## src/rtl/addsub_serial_sat_pkg.sv

```systemverilog
`default_nettype none
// ============================================================================
// Module      : addsub_pkg
// Description : Shared types and constants for the serial saturating
//               add/subtract unit (FSM state type, default geometry,
//               saturation limits).
// Revision    : 1.0  initial release
// ============================================================================
package addsub_pkg;

    // Two-state control: idle waiting for start, or stepping through slices.
    typedef enum logic [0:0] {
        IDLE = 1'b0,
        RUN  = 1'b1
    } addsub_state_t;

    localparam int WIDTH  = 16;
    localparam int SLICE  = 4;
    localparam int NSLICE = WIDTH / SLICE;

    localparam logic [15:0] SAT_POS = 16'h7FFF;
    localparam logic [15:0] SAT_NEG = 16'h8000;

endpackage : addsub_pkg
`default_nettype wire

```

## src/rtl/addsub_serial_sat_if.sv

```systemverilog
`default_nettype none
// ============================================================================
// Module      : addsub_serial_sat_if
// Description : Request/response bundle for addsub_serial_sat.
//               master : drives start/sub/a/b, observes busy/done/result/flags
//               slave  : the arithmetic unit side
// Ports       : start, sub, a[WIDTH], b[WIDTH]        (master -> slave)
//               busy, done, result[WIDTH], ovfl, zero, neg (slave -> master)
// Revision    : 1.0  initial release
// ============================================================================
interface addsub_serial_sat_if #(
    parameter int WIDTH = 16
);
    logic             start;
    logic             sub;
    logic [WIDTH-1:0] a;
    logic [WIDTH-1:0] b;
    logic             busy;
    logic             done;
    logic [WIDTH-1:0] result;
    logic             ovfl;
    logic             zero;
    logic             neg;

    modport master (
        output start, sub, a, b,
        input  busy, done, result, ovfl, zero, neg
    );

    modport slave (
        input  start, sub, a, b,
        output busy, done, result, ovfl, zero, neg
    );

endinterface : addsub_serial_sat_if
`default_nettype wire

```

## src/rtl/addsub_serial_sat_cla4.sv

```systemverilog
`default_nettype none
// ============================================================================
// Module      : nibble_cla4
// Description : Combinational 4-bit carry-lookahead adder slice.
// Ports       : a[3:0], b[3:0], cin  -> sum[3:0], cout,
//               p (group propagate), g (group generate)
// Revision    : 1.0  initial release
// ============================================================================
module nibble_cla4 (
    input  wire logic [3:0] a,
    input  wire logic [3:0] b,
    input  wire logic       cin,
    output logic      [3:0] sum,
    output logic            cout,
    output logic            p,
    output logic            g
);
    logic [3:0] w_p;
    logic [3:0] w_g;
    logic [4:0] w_c;

    assign w_p = a ^ b;
    assign w_g = a & b;

    // Every carry is expanded directly from cin so no ripple chain forms.
    assign w_c[0] = cin;
    assign w_c[1] = w_g[0] | (w_p[0] & cin);
    assign w_c[2] = w_g[1] | (w_p[1] & w_g[0]) | (w_p[1] & w_p[0] & cin);
    assign w_c[3] = w_g[2] | (w_p[2] & w_g[1]) | (w_p[2] & w_p[1] & w_g[0])
                  | (w_p[2] & w_p[1] & w_p[0] & cin);

    assign g = w_g[3] | (w_p[3] & w_g[2]) | (w_p[3] & w_p[2] & w_g[1])
             | (w_p[3] & w_p[2] & w_p[1] & w_g[0]);
    assign p = &w_p;

    assign w_c[4] = g | (p & cin);

    assign sum  = w_p ^ w_c[3:0];
    assign cout = w_c[4];

endmodule : nibble_cla4
`default_nettype wire

```

## src/rtl/addsub_serial_sat.sv

```systemverilog
`default_nettype none
// ============================================================================
// Module      : addsub_serial_sat
// Description : Multi-cycle saturating add/subtract. One SLICE-bit slice of
//               A + B' (B' = B or ~B with carry-in 1) is computed per clock
//               through a single nibble_cla4; after the last slice the
//               result is optionally clamped and N/Z/V flags are registered.
// Ports       : clk        rising-edge clock
//               rst        asynchronous active-high reset
//               bus.slave  start/sub/a/b in; busy/done/result/ovfl/zero/neg out
// Parameters  : WIDTH (multiple of SLICE, at least 2 slices), SLICE (must be 4,
//               the width of the CLA slice), SATURATE (1 clamp, 0 wrap)
// Revision    : 1.0  initial release
// ============================================================================
module addsub_serial_sat
    import addsub_pkg::*;
#(
    parameter int WIDTH    = addsub_pkg::WIDTH,
    parameter int SLICE    = addsub_pkg::SLICE,
    parameter int SATURATE = 1
) (
    input  wire logic         clk,
    input  wire logic         rst,
    addsub_serial_sat_if.slave bus
);
    localparam int c_NSLICE = WIDTH / SLICE;
    localparam int c_CNT_W  = (c_NSLICE > 1) ? $clog2(c_NSLICE) : 1;
    localparam logic [c_CNT_W-1:0] c_LAST = c_CNT_W'(c_NSLICE - 1);
    localparam logic [WIDTH-1:0] c_SAT_POS = {1'b0, {(WIDTH-1){1'b1}}};
    localparam logic [WIDTH-1:0] c_SAT_NEG = {1'b1, {(WIDTH-1){1'b0}}};

    addsub_state_t      r_state;
    logic [c_CNT_W-1:0] r_cnt;
    logic [WIDTH-1:0]   r_a;        // operand A, shifted right one slice per step
    logic [WIDTH-1:0]   r_b;        // operand B' (already inverted for subtract)
    logic [WIDTH-1:0]   r_part;     // partial sum, filled from the top
    logic               r_a_msb;    // sign of A, kept because r_a shifts away
    logic               r_b_msb;    // sign of B'
    logic               r_carry;
    logic               r_busy;
    logic               r_done;
    logic [WIDTH-1:0]   r_result;
    logic               r_ovfl;
    logic               r_zero;
    logic               r_neg;

    logic [SLICE-1:0]   w_sum_sl;
    logic               w_cout;
    logic               w_grp_p;
    logic               w_grp_g;
    logic [WIDTH-1:0]   w_sum_full;
    logic               w_ovfl;
    logic [WIDTH-1:0]   w_final;
    logic               w_unused_pg;

    // The single shared slice always sees the low slice of the shifting
    // operand registers, so no wide slice-select mux is needed.
    nibble_cla4 u_cla (
        .a    (r_a[SLICE-1:0]),
        .b    (r_b[SLICE-1:0]),
        .cin  (r_carry),
        .sum  (w_sum_sl),
        .cout (w_cout),
        .p    (w_grp_p),
        .g    (w_grp_g)
    );

    // Group propagate/generate are only needed when slices are chained
    // by lookahead; here the carry is registered between slices instead.
    assign w_unused_pg = w_grp_p ^ w_grp_g;

    // On the final slice the earlier slices sit in r_part[WIDTH-1:SLICE];
    // prepending the current slice yields the full raw sum.
    assign w_sum_full = {w_sum_sl, r_part[WIDTH-1:SLICE]};
    assign w_ovfl     = (r_a_msb == r_b_msb) && (w_sum_full[WIDTH-1] != r_a_msb);
    assign w_final    = ((SATURATE != 0) && w_ovfl)
                      ? (r_a_msb ? c_SAT_NEG : c_SAT_POS)
                      : w_sum_full;

    always_ff @(posedge clk or posedge rst) begin
        if (rst) begin
            r_state  <= IDLE;
            r_cnt    <= '0;
            r_a      <= '0;
            r_b      <= '0;
            r_part   <= '0;
            r_a_msb  <= 1'b0;
            r_b_msb  <= 1'b0;
            r_carry  <= 1'b0;
            r_busy   <= 1'b0;
            r_done   <= 1'b0;
            r_result <= '0;
            r_ovfl   <= 1'b0;
            r_zero   <= 1'b0;
            r_neg    <= 1'b0;
        end else begin
            r_done <= 1'b0;
            case (r_state)
                IDLE: begin
                    if (bus.start) begin
                        r_a     <= bus.a;
                        r_b     <= bus.b ^ {WIDTH{bus.sub}};
                        r_a_msb <= bus.a[WIDTH-1];
                        r_b_msb <= bus.b[WIDTH-1] ^ bus.sub;
                        r_carry <= bus.sub;   // +1 completes the two's complement
                        r_cnt   <= '0;
                        r_busy  <= 1'b1;
                        r_state <= RUN;
                    end
                end
                RUN: begin
                    r_a     <= r_a >> SLICE;
                    r_b     <= r_b >> SLICE;
                    r_part  <= w_sum_full;
                    r_carry <= w_cout;
                    r_cnt   <= r_cnt + c_CNT_W'(1);
                    if (r_cnt == c_LAST) begin
                        r_result <= w_final;
                        r_ovfl   <= w_ovfl;
                        r_zero   <= (w_final == '0);
                        r_neg    <= w_final[WIDTH-1];
                        r_done   <= 1'b1;
                        r_busy   <= 1'b0;
                        r_state  <= IDLE;
                    end
                end
                default: begin
                    r_busy  <= 1'b0;
                    r_state <= IDLE;
                end
            endcase
        end
    end

    assign bus.busy   = r_busy;
    assign bus.done   = r_done;
    assign bus.result = r_result;
    assign bus.ovfl   = r_ovfl;
    assign bus.zero   = r_zero;
    assign bus.neg    = r_neg;

endmodule : addsub_serial_sat
`default_nettype wire

```

## src/flat_wrapper.sv

```systemverilog
// flat-port wrapper written by rule: the top's interface ports become plain ports
module addsub_serial_sat_flat import addsub_pkg::*;
#(
    parameter int WIDTH    = addsub_pkg::WIDTH,
    parameter int SLICE    = addsub_pkg::SLICE,
    parameter int SATURATE = 1
)
  (clk, rst, bus_start, bus_sub, bus_a, bus_b, bus_busy, bus_done, bus_result, bus_ovfl, bus_zero, bus_neg);
  addsub_serial_sat_if #(.WIDTH(WIDTH)) bus_i ();
  input  wire logic clk;
  input  wire logic rst;
  input wire logic [$bits(bus_i.start)-1:0] bus_start;
  input wire logic [$bits(bus_i.sub)-1:0] bus_sub;
  input wire logic [$bits(bus_i.a)-1:0] bus_a;
  input wire logic [$bits(bus_i.b)-1:0] bus_b;
  output wire logic [$bits(bus_i.busy)-1:0] bus_busy;
  output wire logic [$bits(bus_i.done)-1:0] bus_done;
  output wire logic [$bits(bus_i.result)-1:0] bus_result;
  output wire logic [$bits(bus_i.ovfl)-1:0] bus_ovfl;
  output wire logic [$bits(bus_i.zero)-1:0] bus_zero;
  output wire logic [$bits(bus_i.neg)-1:0] bus_neg;
  assign bus_i.start = bus_start;
  assign bus_i.sub = bus_sub;
  assign bus_i.a = bus_a;
  assign bus_i.b = bus_b;
  assign bus_busy = bus_i.busy;
  assign bus_done = bus_i.done;
  assign bus_result = bus_i.result;
  assign bus_ovfl = bus_i.ovfl;
  assign bus_zero = bus_i.zero;
  assign bus_neg = bus_i.neg;
  addsub_serial_sat #(.WIDTH(WIDTH), .SLICE(SLICE), .SATURATE(SATURATE)) u_core (.clk(clk), .rst(rst), .bus(bus_i));
endmodule
```

## config.mk

```make
export PLATFORM = asap7
export DESIGN_NAME = addsub_serial_sat_flat
export DESIGN_NICKNAME = d
export VERILOG_FILES = /design/src/rtl/addsub_serial_sat_pkg.sv /design/src/rtl/addsub_serial_sat_if.sv /design/src/rtl/addsub_serial_sat_cla4.sv /design/src/rtl/addsub_serial_sat.sv /design/src/flat_wrapper.sv
export SDC_FILE = /design/constraint.sdc
export NUM_CORES = 1
export LEC_CHECK = 0
export BUFFER_PORTS_ARGS = -buffer_cell BUFx2_ASAP7_75t_R
export CORE_UTILIZATION = 30
export CORNER = BC
export DETAILED_ROUTE_END_ITERATION = 10
export GPL_TIMING_DRIVEN = 0
export PLACE_DENSITY = 0.56
export REMOVE_ABC_BUFFERS = 1
export SYNTH_ARGS = -nofsm -noshare
export SYNTH_HDL_FRONTEND = slang
export SYNTH_SLANG_ARGS = --single-unit
```

## constraint.sdc

```tcl
# times in ps, capacitances in fF
create_clock -name clk -period 450 [get_ports clk]
set_input_delay 22.5 -clock clk [delete_from_list [all_inputs] [get_ports clk]]
set_output_delay 22.5 -clock clk [all_outputs]
set_load 1 [all_outputs]
```

## asap7_excerpts/config.mk

```make
# Excerpt of asap7/config.mk
# The design's config.mk overrides what is set with ?=.
export DONT_USE_CELLS          = *x1p*_ASAP7* *xp*_ASAP7*
export DONT_USE_CELLS          += SDF* ICG*
export MIN_ROUTING_LAYER       ?= M2
export MIN_CLK_ROUTING_LAYER   ?= M4
export MAX_ROUTING_LAYER       ?= M7
```

## asap7_excerpts/tech.lef

```lef
# Excerpt of asap7/lef/asap7_tech_1x_201209.lef
LAYER M2
  TYPE ROUTING ;
  DIRECTION HORIZONTAL ;
  WIDTH 0.018 ;
  PITCH 0.045 0.036 ;
END M2
LAYER M3
  TYPE ROUTING ;
  DIRECTION VERTICAL ;
  PITCH 0.036 ;
  WIDTH 0.018 ;
END M3
LAYER M4
  TYPE ROUTING ;
  DIRECTION HORIZONTAL ;
  PITCH 0.048 ;
  WIDTH 0.024 ;
END M4
LAYER M5
  TYPE ROUTING ;
  DIRECTION VERTICAL ;
  PITCH 0.048 ;
  WIDTH 0.024 ;
END M5
LAYER M6
  TYPE ROUTING ;
  DIRECTION HORIZONTAL ;
  PITCH 0.064 ;
  WIDTH 0.032 ;
END M6
LAYER M7
  TYPE ROUTING ;
  DIRECTION VERTICAL ;
  PITCH 0.064 ;
  WIDTH 0.032 ;
  TYPE ROUTING ;
  DIRECTION VERTICAL ;
END M7
# Excerpt of asap7/lef/asap7sc7p5t_28_R_1x_220121a.lef
SITE asap7sc7p5t
  CLASS CORE ;
  SIZE 0.054 BY 0.270 ;
END asap7sc7p5t
```

## asap7_excerpts/setRC.tcl

```tcl
# Excerpt of asap7/setRC.tcl
# kohm/um and fF/um, for estimates until the routed wires are extracted.
set_layer_rc -layer M2 -resistance 4.62311E-02 -capacitance 1.84542E-01
set_layer_rc -layer M3 -resistance 3.63251E-02 -capacitance 1.53955E-01
set_layer_rc -layer M4 -resistance 2.03083E-02 -capacitance 1.89434E-01
set_layer_rc -layer M5 -resistance 1.93005E-02 -capacitance 1.71593E-01
set_layer_rc -layer M6 -resistance 1.18619E-02 -capacitance 1.76146E-01
set_layer_rc -layer M7 -resistance 1.25311E-02 -capacitance 1.47030E-01
set_wire_rc -signal -resistance 3.23151E-02 -capacitance 1.73323E-01
set_wire_rc -clock -resistance 5.13971E-02 -capacitance 1.44549E-01
```

## asap7_excerpts/cells.lib

```liberty
/* An excerpt, not the whole library; the values are those that the flow read. It holds, for a
   selection of cell families, the type with the most instances after synthesis of the first run.
   Some cells of the worst setup path after layout of the first run are included. Some of that
   path's arcs have their delay table, with only the index points near the path's slews and loads.
   Units and nominal conditions, the same in each file, are given once. Other cells, attributes and
   tables are omitted. */
/* asap7/lib/NLDM/asap7sc7p5t_INVBUF_RVT_FF_nldm_220122.lib.gz */
library (asap7sc7p5t_INVBUF_RVT_FF_nldm_211120) {
  delay_model : table_lookup;
  capacitive_load_unit (1,ff);
  leakage_power_unit : "1pW";
  time_unit : "1ps";
  voltage_unit : "1V";
  nom_temperature : 0;
  nom_voltage : 0.77;
  operating_conditions (PVT_0P77V_0C) {
    process : 1;
    temperature : 0;
    voltage : 0.77;
  }
  lu_table_template (delay_template_7x7_x1) {
    variable_1 : input_net_transition;
    variable_2 : total_output_net_capacitance;
  }
  cell (BUFx12f_ASAP7_75t_R) {
    area : 0.26244;
    pin (Y) {
      direction : output;
      function : "A";
      timing () {
        related_pin : "A";
        timing_sense : positive_unate;
        timing_type : combinational;
        cell_fall (delay_template_7x7_x1) {
          index_1 ("80, 160");
          index_2 ("5.76, 11.52, 23.04");
          values ( \
            "27.3667, 29.3252, 32.5475", \
            "35.987, 38.1467, 41.6004" \
          );
        }
      }
    }
    pin (A) {
      direction : input;
      capacitance : 2.60175;
      rise_capacitance : 2.60175;
      fall_capacitance : 2.59691;
    }
  }
  cell (BUFx2_ASAP7_75t_R) {
    area : 0.0729;
    leakage_power () {
      value : 86.9786;
    }
    pin (Y) {
      direction : output;
      function : "A";
    }
    pin (A) {
      direction : input;
      capacitance : 0.577042;
      rise_capacitance : 0.577042;
      fall_capacitance : 0.576706;
    }
  }
  cell (INVx1_ASAP7_75t_R) {
    area : 0.04374;
    leakage_power () {
      value : 32.6162;
    }
    pin (Y) {
      direction : output;
      function : "!A";
      timing () {
        related_pin : "A";
        timing_sense : negative_unate;
        timing_type : combinational;
        cell_rise (delay_template_7x7_x1) {
          index_1 ("10, 20, 40");
          index_2 ("11.52, 23.04, 46.08");
          values ( \
            "35.2695, 65.3812, 125.717", \
            "38.7117, 68.7532, 129.057", \
            "45.8807, 76.0423, 136.01" \
          );
        }
      }
    }
    pin (A) {
      direction : input;
      capacitance : 0.683716;
      rise_capacitance : 0.683678;
      fall_capacitance : 0.683716;
    }
  }
}
/* asap7/lib/NLDM/asap7sc7p5t_OA_RVT_FF_nldm_211120.lib.gz */
library (asap7sc7p5t_OA_RVT_FF_nldm_211120) {
  lu_table_template (delay_template_7x7_x1) {
    variable_1 : input_net_transition;
    variable_2 : total_output_net_capacitance;
  }
  cell (OA211x2_ASAP7_75t_R) {
    area : 0.11664;
    leakage_power () {
      value : 109.87;
    }
    pin (Y) {
      direction : output;
      function : "(A1 * B * C) + (A2 * B * C)";
    }
    pin (A1) {
      direction : input;
      capacitance : 0.541166;
      rise_capacitance : 0.536639;
      fall_capacitance : 0.541166;
    }
    pin (A2) {
      direction : input;
      capacitance : 0.570419;
      rise_capacitance : 0.570067;
      fall_capacitance : 0.570419;
    }
    pin (B) {
      direction : input;
      capacitance : 0.437017;
      rise_capacitance : 0.437017;
      fall_capacitance : 0.430291;
    }
    pin (C) {
      direction : input;
      capacitance : 0.447261;
      rise_capacitance : 0.447261;
      fall_capacitance : 0.439142;
    }
  }
  cell (OA21x2_ASAP7_75t_R) {
    area : 0.10206;
    pin (Y) {
      direction : output;
      function : "(A1 * B) + (A2 * B)";
      timing () {
        related_pin : "A1";
        timing_sense : positive_unate;
        timing_type : combinational;
        cell_rise (delay_template_7x7_x1) {
          index_1 ("160, 320");
          index_2 ("1.44, 2.88, 5.76");
          values ( \
            "36.7667, 39.6099, 44.1351", \
            "45.6464, 48.9037, 53.8097" \
          );
        }
      }
    }
    pin (A1) {
      direction : input;
      capacitance : 0.618357;
      rise_capacitance : 0.61012;
      fall_capacitance : 0.618357;
    }
    pin (A2) {
      direction : input;
      capacitance : 0.64849;
      rise_capacitance : 0.64849;
      fall_capacitance : 0.648421;
    }
    pin (B) {
      direction : input;
      capacitance : 0.636321;
      rise_capacitance : 0.636321;
      fall_capacitance : 0.629252;
    }
  }
}
/* asap7/lib/NLDM/asap7sc7p5t_SIMPLE_RVT_FF_nldm_211120.lib.gz */
library (asap7sc7p5t_SIMPLE_RVT_FF_nldm_250407) {
  cell (NAND2x1_ASAP7_75t_R) {
    area : 0.08748;
    cell_leakage_power : 73.0228;
    leakage_power () {
      value : 73.0228;
    }
    pin (Y) {
      direction : output;
      function : "(!A) + (!B)";
    }
    pin (A) {
      direction : input;
      capacitance : 1.07898;
      rise_capacitance : 1.07898;
      fall_capacitance : 1.04531;
    }
    pin (B) {
      direction : input;
      capacitance : 1.08055;
      rise_capacitance : 1.07894;
      fall_capacitance : 1.08055;
    }
  }
}
/* asap7/lib/NLDM/asap7sc7p5t_SEQ_RVT_FF_nldm_220123.lib */
library (asap7sc7p5t_SEQ_RVT_FF_nldm_220123) {
  lu_table_template (delay_template_7x7) {
    variable_1 : input_net_transition;
    variable_2 : total_output_net_capacitance;
  }
  cell (DFFASRHQNx1_ASAP7_75t_R) {
    area : 0.37908;
    leakage_power () {
      value : 190.671;
    }
    pin (QN) {
      direction : output;
      function : "IQN";
      timing () {
        related_pin : "CLK";
        timing_sense : non_unate;
        timing_type : rising_edge;
        cell_fall (delay_template_7x7) {
          index_1 ("10, 20, 40");
          index_2 ("5.76, 11.52, 23.04, 46.08");
          values ( \
            "57.9249, 73.4601, 101.169, 154.744", \
            "60.73, 76.2625, 103.966, 157.508", \
            "64.8754, 80.4174, 108.155, 161.747" \
          );
        }
      }
    }
    pin (CLK) {
      direction : input;
      capacitance : 0.503152;
      rise_capacitance : 0.503152;
      fall_capacitance : 0.502958;
    }
    pin (D) {
      direction : input;
      capacitance : 0.623429;
      rise_capacitance : 0.623429;
      fall_capacitance : 0.620511;
    }
    pin (RESETN) {
      direction : input;
      capacitance : 0.802909;
      rise_capacitance : 0.802909;
      fall_capacitance : 0.800303;
    }
    pin (SETN) {
      direction : input;
      capacitance : 1.16446;
      rise_capacitance : 1.16211;
      fall_capacitance : 1.16446;
    }
    ff (IQN,IQNN) {
      clear : "!SETN";
      clocked_on : "CLK";
      next_state : "!D";
      preset : "!RESETN";
    }
  }
}
```

=== The excerpt's cells in the synthesized netlist of the first run ===
{| class="wikitable"
|+ Cells by type
! cell !! count !! area (µm²)
|-
| DFFASRHQNx1 || 70 || 26.536
|-
| INVx1 || 56 || 2.449
|-
| NAND2x1 || 49 || 4.287
|-
| OA211x2 || 48 || 5.599
|-
| BUFx2 || 25 || 1.822
|-
| OA21x2 || 13 || 1.327
|-
| other types (28) || 108 || 13.457
|-
| total || 369 || 55.477
|}

=== Cell delays on the worst setup path of the routed design of the first run ===
With extracted wires. A load is pins plus wire; the timer also models wire resistance, so a delay can differ from the table's value at that load.

* Kind: register -> register
* Clock arrival at the launching flip-flop: 46.2 ps

{| class="wikitable"
|+ Arc by arc
! cell !! arc !! edges !! input wire delay (ps) !! slew at the input (ps) !! load (fF) !! arc delay (ps)
|-
| DFFASRHQNx1 || CLK -> QN || rise -> fall || 0.0 || 17.3 || 15.42 || 82.8
|-
| BUFx12f || A -> Y || fall -> fall || 0.3 || 91.9 || 19.24 || 31.8
|-
| BUFx10 || A -> Y || fall -> fall || 2.2 || 18.3 || 15.60 || 21.7
|-
| INVx1 || A -> Y || fall -> rise || 3.9 || 19.5 || 30.58 || 85.8
|-
| OA21x2 || A1 -> Y || rise -> rise || 2.0 || 194.3 || 0.66 || 37.1
|}

* Arrival time: 313.8 ps
* Data required time: 485.0 ps
* Path slack: 171.2 ps

==> results of run 1 <==
==> critical path: cells and delay by family, from the launching register on <==
kind | cells | cell delay, ps
buffers and inverters | 3 | 139
DFF | 1 | 83
AOI/OAI and AO/OA | 1 | 37
==> cells by family (layout without fill, tap and decap cells) <==
| kind of cell | after synthesis | after routing |
|---|---|---|
| buf+inv | 84 | 136 |
| other cells | 1 | 70 |
| simple gates | 72 | 72 |
| flops | 70 | 70 |
| xor+xnor | 21 | 21 |
| compound gates | 116 | 116 |
| fa+ha+maj | 5 | 5 |
==> registers in the layout, summed over array words and instances (netlist names), 2 cells and up <==
| signal | count |
|---|---|
| u_core.bus.result | 16 |
| u_core.r_a | 16 |
| u_core.r_b | 16 |
| u_core.r_cnt | 2 |
| u_core.r_part | 12 |
==> final cells by class <==
type	count	area, um^2	area share [%]
inverter	56	2.46	3.72
clock buffer	12	1.46	2.20
sequential	70	26.5	40.1
clock inverter	4	0.335	0.506
timing repair buffer	64	5.23	7.90
multi-input combinational	214	24.2	36.6
tap	100	2.92	4.40
tie	70	3.06	4.62
==> worst max-delay path by stage <==
stage                     endpoint  slack, ps  depth (start not counted)
floorplan           u_core.r_state        140                          2
finish              u_core.r_state        171                          4
global placement    u_core.r_state         74                          2
CTS                 u_core.r_state        169                          4
detailed placement   u_core.r_b[0]        167                          5
global route        u_core.r_state        155                          4
==> layer usage <==
metal  track usage, %  up-vias
M1                  -     1398
M2               12.4     2089
M3               9.75      158
M4               2.38       31
M5               1.32        0
M6                  0        0
M7                  0        -
==> placed cells by master, fill, tap and decap left out, drive strengths merged <==
cell type,synthesis,layout
AND3,4,4
OAI21,1,1
AOI211,1,1
XOR2,11,11
AND2,3,3
AND5,3,3
OA22,14,14
AO32,1,1
NAND2,49,49
AO211,1,1
AND4,3,3
TIEHI,1,70
BUF,28,76
OR2,3,3
OA211,48,48
XNOR2,10,10
MAJ,3,3
AO22,1,1
NOR2,2,2
DFFASRHQN,70,70
OR5,1,1
OA21,13,13
AO21,18,18
OR3,1,1
INV,56,60
FA,2,2
AO221,1,1
OR4,2,2
OAI22,1,1
AOI21,16,16
NAND3,1,1
==> power by group through the flow <==
stage | sequential [mW] | combinational [mW] | clock, mW
after floorplan | 0.491 | 0.528 | 0
after global routing | 0.491 | 0.686 | 0.183
after CTS | 0.484 | 0.655 | 0.177
after global placement | 0.506 | 0.631 | 0
after detailed placement | 0.490 | 0.653 | 0
final | 0.482 | 0.648 | 0.174
==> stage by stage <==
| step | cells | cell area [um^2] | setup slack (ps) | util (%) |
|---|---|---|---|---|
| finish | 590 | 66.3 | 171 | 36.2 |
| CTS | 590 | 66.3 | 169 | 36.2 |
| global placement | 566 | 63.3 | 73.6 | 34.6 |
| floorplan | 410 | 56.3 | 140 | - |
| detailed placement | 569 | 64.1 | 167 | 35.0 |
| global route | 590 | 66.3 | 155 | 36.2 |
==> results.sh, run 1 <==
export IMPL_crit_type="reg -> reg"
export IMPL_ys_flop_type="DFFASRHQNx1"
export IMPL_outcome="finished clean"
export IMPL_p_sw_mw=0.480
export IMPL_grt_pass1_vias=3427
export IMPL_final_hold_violation_count=0
export IMPL_post_drt_wl_per_cell_um=1.73
export IMPL_numCtsBuffers=9
export IMPL_tns_ps=0
export IMPL_yosysSeqAreaShare_pct=47.8
export IMPL_critPathMaxStageDelay_ps=86
export IMPL_clk_path_buf_depth=2
export IMPL_synth_comb_area_leader="compound AO/OA/AOI/OAI gates"
export IMPL_highest_layer="M5"
export IMPL_io_buffers=56
export IMPL_setup_violations=0
export IMPL_ctsHoldBuffers=5
export IMPL_p_leak_nw=31.3
export IMPL_r2r_start="u_core.r_state"
export IMPL_syn_area_um2=55.5
export IMPL_clock_latency_ps=47
export IMPL_reg2reg_slack_ps=171
export IMPL_period_share_pct=62.0
export IMPL_fin_skew_ps=3.14
export IMPL_rsz0062_at_grt="no"
export IMPL_grt_overflow=0
export IMPL_clk_pin_slew_ps=18
export IMPL_track_usage_pct=5.25
export IMPL_dieHeight_um=15.6
export IMPL_netlist_cell_type_count=34
export IMPL_synth_seq_cells=70
export IMPL_relSlewSlack_pct=39.0
export IMPL_startpoint_type="flop"
export IMPL_hold_path_endpoint="u_core.r_a[10]"
export IMPL_crit_chain="BUFx12f -> BUFx10 -> INVx1 -> OA21x2"
export IMPL_area_delta_synth_final_pct=19.4
export IMPL_hpwlAfterDp_um=709
export IMPL_cp_required_ps=485
export IMPL_postCtsSetupBuffers=0
export IMPL_reg2regPathDepth=4
export IMPL_max_cap_violations=0
export IMPL_insertedDiodeCount=0
export IMPL_wl_m3_um=477
export IMPL_vdd_ir_drop_max_v=0.00401
export IMPL_synth_area_per_cell_um2=0.150
export IMPL_wl_m4_um=94
export IMPL_r2r_end="u_core.r_state"
export IMPL_hp_class="in -> reg"
export IMPL_routed_wirelength_mm=1.02
export IMPL_die_area_um2=243
export IMPL_finalPower_mw=1.30
export IMPL_hp_start="bus_a[10]"
export IMPL_synth_compound_area_share_pct=24.3
export IMPL_dr_total_vias=3676
export IMPL_worst_path_max_fanout=30
export IMPL_p_per_area_nw_per_um2=19700
export IMPL_nFillCells=882
export IMPL_drive_gt1_share_pct=38.4
export IMPL_dr_pass1_iters=4
export IMPL_grt_pass1_wl_mm=1.67
export IMPL_die_x_um=15.6
export IMPL_yosysTopAreaCell="DFFASRHQNx1"
export IMPL_wl_m2_um=425
export IMPL_max_freq_mhz=3590
export IMPL_worstPathArrival_ps=314
export IMPL_intPower_mw=0.824
export IMPL_crit_slowest_cell="INVx1"
export IMPL_root_buffer="BUFx4"
export IMPL_yosysMostFrequentCell="DFFASRHQNx1"
export IMPL_first_iter_violations=134
export IMPL_ys_warn_count=1
export IMPL_cts_tree="done"
export IMPL_grt_max_degree=47
export IMPL_slew_viol_final=0
export IMPL_ys_top_cells_by_area="DFFASRHQNx1, OA211x2, NAND2x1"
export IMPL_viasPerCell=6.23
export IMPL_yosys_top_cells_count="DFFASRHQNx1, INVx1, NAND2x1, OA211x2, BUFx2"
export IMPL_cts_max_level=3
export IMPL_syn_inst=369
export IMPL_num_rows=50
export IMPL_pwr_share_comb_pct=49.7
export IMPL_core_um2=183
export IMPL_clock_sinks=70
export IMPL_switching_share_pct=36.8
export IMPL_synth_adder_area_share_pct=1.45
export IMPL_pwr_share_seq_pct=37.0
export IMPL_start_util_pct=30.3
export IMPL_cts_resized=0
export IMPL_clkPwrFrac_pct=13.4
export IMPL_hold_ws_ps=2.75
export IMPL_ios=57
export IMPL_post_route_min_period_ps=279
export IMPL_synth_simple_gate_area_share_pct=11.9
export IMPL_final_nets=523
export IMPL_worstMarginPinSlew_ps=195
export IMPL_synthXorXnorAreaFrac_pct=6.10
export IMPL_gp_congestion=0.547
export IMPL_yosysTopAreaCellShare_pct=47.8
export IMPL_min_path_cells=4
export IMPL_async_flop_share_pct=100
export IMPL_drc=0
export IMPL_crit_path_end_kind="flop"
export IMPL_critPathLaunch="u_core.r_state"
export IMPL_postRouteAntennaNets=0
No activity file was read; power rests on OpenSTA's default activity.
==> inputs of run 2 (changes only) <==
--- a/config.mk
+++ b/config.mk
@@ -5,6 +5,7 @@
 export SDC_FILE = /design/constraint.sdc
 export NUM_CORES = 1
 export LEC_CHECK = 0
+export ABC_AREA = 1
 export BUFFER_PORTS_ARGS = -buffer_cell BUFx2_ASAP7_75t_R
 export CORE_UTILIZATION = 30
 export CORNER = BC
==> constraint.sdc (replaced) <==
# times in ps, capacitances in fF
create_clock -name clk -period 265 [get_ports clk]
set_input_delay 13.25 -clock clk [delete_from_list [all_inputs] [get_ports clk]]
set_output_delay 13.25 -clock clk [all_outputs]
set_load 1 [all_outputs]
==> run 2 against run 1 <==
Clock skew decreased by 0.47 ps; cell count is 7.8% higher; sequential share of layout area shrank 1.6 points; register-to-register slack got worse by 160 ps; first-iteration DRC count shrank 46%; clock power grew 66%; wire length down 0.49%; power is 64% higher; hold slack worse by 1.3 ps; core utilization is 2.9 points higher; sequential power rose by 54%; maximum frequency is 11% higher.
==> results.sh, run 2 <==
export IMPL_clk_pin_slew_ps=16
export IMPL_wl_m4_um=83
export IMPL_final_cell_mix="BUFx2, INVx1, DFFASRHQNx1, TIEHIx1"
export IMPL_yosysSeqAreaShare_pct=49.3
export IMPL_max_freq_mhz=3970
export IMPL_hold_ws_ps=1.49
export IMPL_crit_chain="NAND2x2 -> AND2x2 -> OAI21x1 -> AOI21x1 -> OAI21x1 -> NAND2x2 -> BUFx6f -> NAND2x1 -> AOI22x1"
export IMPL_outcome="finished clean"
export IMPL_p_per_area_nw_per_um2=31000
export IMPL_root_buffer="BUFx4"
export IMPL_ys_top_cells_by_area="DFFASRHQNx1, INVx1, NOR2x1"
export IMPL_ios=57
export IMPL_area_delta_synth_final_pct=28.2
export IMPL_start_util_pct=30.5
export IMPL_worstMarginPinSlew_ps=114
export IMPL_r2r_end="u_core.bus.result[13]"
export IMPL_multi_input_area_um2=22.3
export IMPL_die_area_um2=237
export IMPL_synth_area_per_cell_um2=0.149
export IMPL_startpoint_type="flop"
export IMPL_fin_util_pct=39.1
export IMPL_relSlewSlack_pct=64.5
export IMPL_clock_latency_ps=46
export IMPL_yosysMostFrequentCell="INVx1"
export IMPL_worst_path_max_fanout=9
export IMPL_nFillCells=891
export IMPL_hpwlAfterDp_um=685
export IMPL_synth_seq_cells=70
export IMPL_grt_pass1_wl_mm=1.66
export IMPL_die_x_um=15.4
export IMPL_routed_wirelength_mm=1.02
export IMPL_insertedDiodeCount=0
export IMPL_final_common_cell="BUFx2"
export IMPL_post_route_min_period_ps=252
export IMPL_postRouteAntennaNets=0
export IMPL_ys_flop_type="DFFASRHQNx1"
export IMPL_fin_skew_ps=2.67
export IMPL_critPathMaxStageDelay_ps=58
export IMPL_cts_max_level=3
export IMPL_crit_path_end_kind="flop"
export IMPL_ys_warn_count=1
export IMPL_crit_type="reg -> reg"
export IMPL_async_flop_share_pct=100
export IMPL_highest_layer="M5"
export IMPL_grt_pass1_vias=3523
export IMPL_numCtsBuffers=9
export IMPL_p_leak_nw=30.4
export IMPL_core_um2=176
export IMPL_wl_m2_um=410
export IMPL_crit_buf_inv=1
export IMPL_worstPathArrival_ps=284
export IMPL_hp_class="in -> reg"
export IMPL_yosys_top_cells_count="INVx1, DFFASRHQNx1, NOR2x1, AO21x1, AO22x1"
export IMPL_reg2reg_slack_ps=13
export IMPL_final_nets=572
export IMPL_yosysTopAreaCellShare_pct=49.3
export IMPL_wl_m3_um=500
export IMPL_syn_inst=360
export IMPL_dr_pass1_iters=2
export IMPL_fin_cells=636
export IMPL_r2r_start="u_core.r_a[2]"
export IMPL_grt_max_degree=40
export IMPL_hold_path_endpoint="u_core.r_a[9]"
export IMPL_min_path_cells=4
export IMPL_path_delay_family="simple AND/OR/NAND/NOR gates"
export IMPL_seq_area_um2=26.5
export IMPL_yosysTopAreaCell="DFFASRHQNx1"
export IMPL_drive_gt1_share_pct=31.6
export IMPL_period_share_pct=95.0
export IMPL_num_rows=49
export IMPL_slew_viol_final=0
export IMPL_vdd_ir_drop_max_v=0.00635
export IMPL_tns_ps=0
export IMPL_cts_tree="done"
export IMPL_netlist_cell_type_count=29
export IMPL_final_hold_violation_count=0
export IMPL_post_drt_wl_per_cell_um=1.60
export IMPL_hp_start="bus_a[9]"
export IMPL_numPlacedInstances=565
export IMPL_cp_required_ps=297
export IMPL_dr_total_vias=3686
export IMPL_clk_path_buf_depth=2
export IMPL_dieHeight_um=15.4
export IMPL_drc=0
export IMPL_max_cap_violations=0
export IMPL_setup_violations=0
export IMPL_viasPerCell=5.80
export IMPL_track_usage_pct=5.32
export IMPL_pre_cts_ws_ps=-166
export IMPL_crit_slowest_cell="DFFASRHQNx1"
export IMPL_setup_ws_ps=13.1
export IMPL_gp_congestion=0.523
export IMPL_reg2regPathDepth=9
export IMPL_grt_overflow=0
export IMPL_rsz0062_at_grt="no"
export IMPL_io_buffers=56
export IMPL_first_iter_violations=72
export IMPL_syn_area_um2=53.8
export IMPL_clock_sinks=70
[run 2: repair_timing]
action | 4_1_cts | 5_1_grt
hold buffers | 43 | 3
setup endpoints to repair | 60 | 12
setup buffers | 4 | 6
gates resized for setup | 3 | 0
pin swaps | 1 | 0
gates cloned | 0 | 0
endpoints found under the hold margin | 66 | 3
[run 2: cells by family after synthesis]
logic type               count (synthesis)  synth area share, %
XOR/XNOR                                17                 5.07
flip-flops                              70                 49.3
AO/OA/AOI/OAI                          108                 23.7
adder cells (fa/ha/maj)                  2                0.759
other                                    1               0.0813
buffers and inverters                   98                 9.21
AND/OR/NAND/NOR                         64                 11.9
[run 2: where the power goes]
group / internal (mW) / switching [mW] / total, mW
sequential: 0.607 / 0.136 / 0.743
clock: 0.158 / 0.131 / 0.289
combinational: 0.490 / 0.615 / 1.11
[run 2: worst min-delay path, stage by stage]
cell and delay [ps]:
BUFx2 10, BUFx2 12, AO22x1 13, AO21x1 13
[run 2: final cells by class]
class                      count  share of cell area (%)
tap                           98                    4.14
clock buffer                  15                    2.56
tie                           70                    4.44
multi-input combinational    191                    32.4
sequential                    70                    38.5
inverter                      79                    5.11
timing repair buffer         113                    12.9
[run 2: routing by layer]
layer	vias up	track usage (%)
M1	1436	-
M2	2080	11.9
M3	142	10.5
M4	28	2.31
M5	0	1.36
M6	0	0
M7	-	0
[run 2: worst max-delay path by stage]
stage,startpoint,slack [ps],to,cells after the start
after floorplan,u_core.r_state,-86,u_core.bus.ovfl,5
after detailed placement,u_core.r_state,-166,u_core.r_a[5],4
after global placement,u_core.r_state,-165,u_core.r_a[3],4
after global routing,u_core.r_b[0],5,u_core.bus.ovfl,9
final,u_core.r_a[2],13,u_core.bus.result[13],9
after CTS,u_core.r_state,2,u_core.bus.result[0],5
[run 2: metrics by stage]
step	total power, mW	cell area, um^2
2_1_floorplan	1.60	55.3
3_3_place_gp	1.78	62.3
3_5_place_dp	1.79	62.6
4_1_cts	2.13	68.1
5_1_grt	2.23	69.0
6_report	2.14	69.0
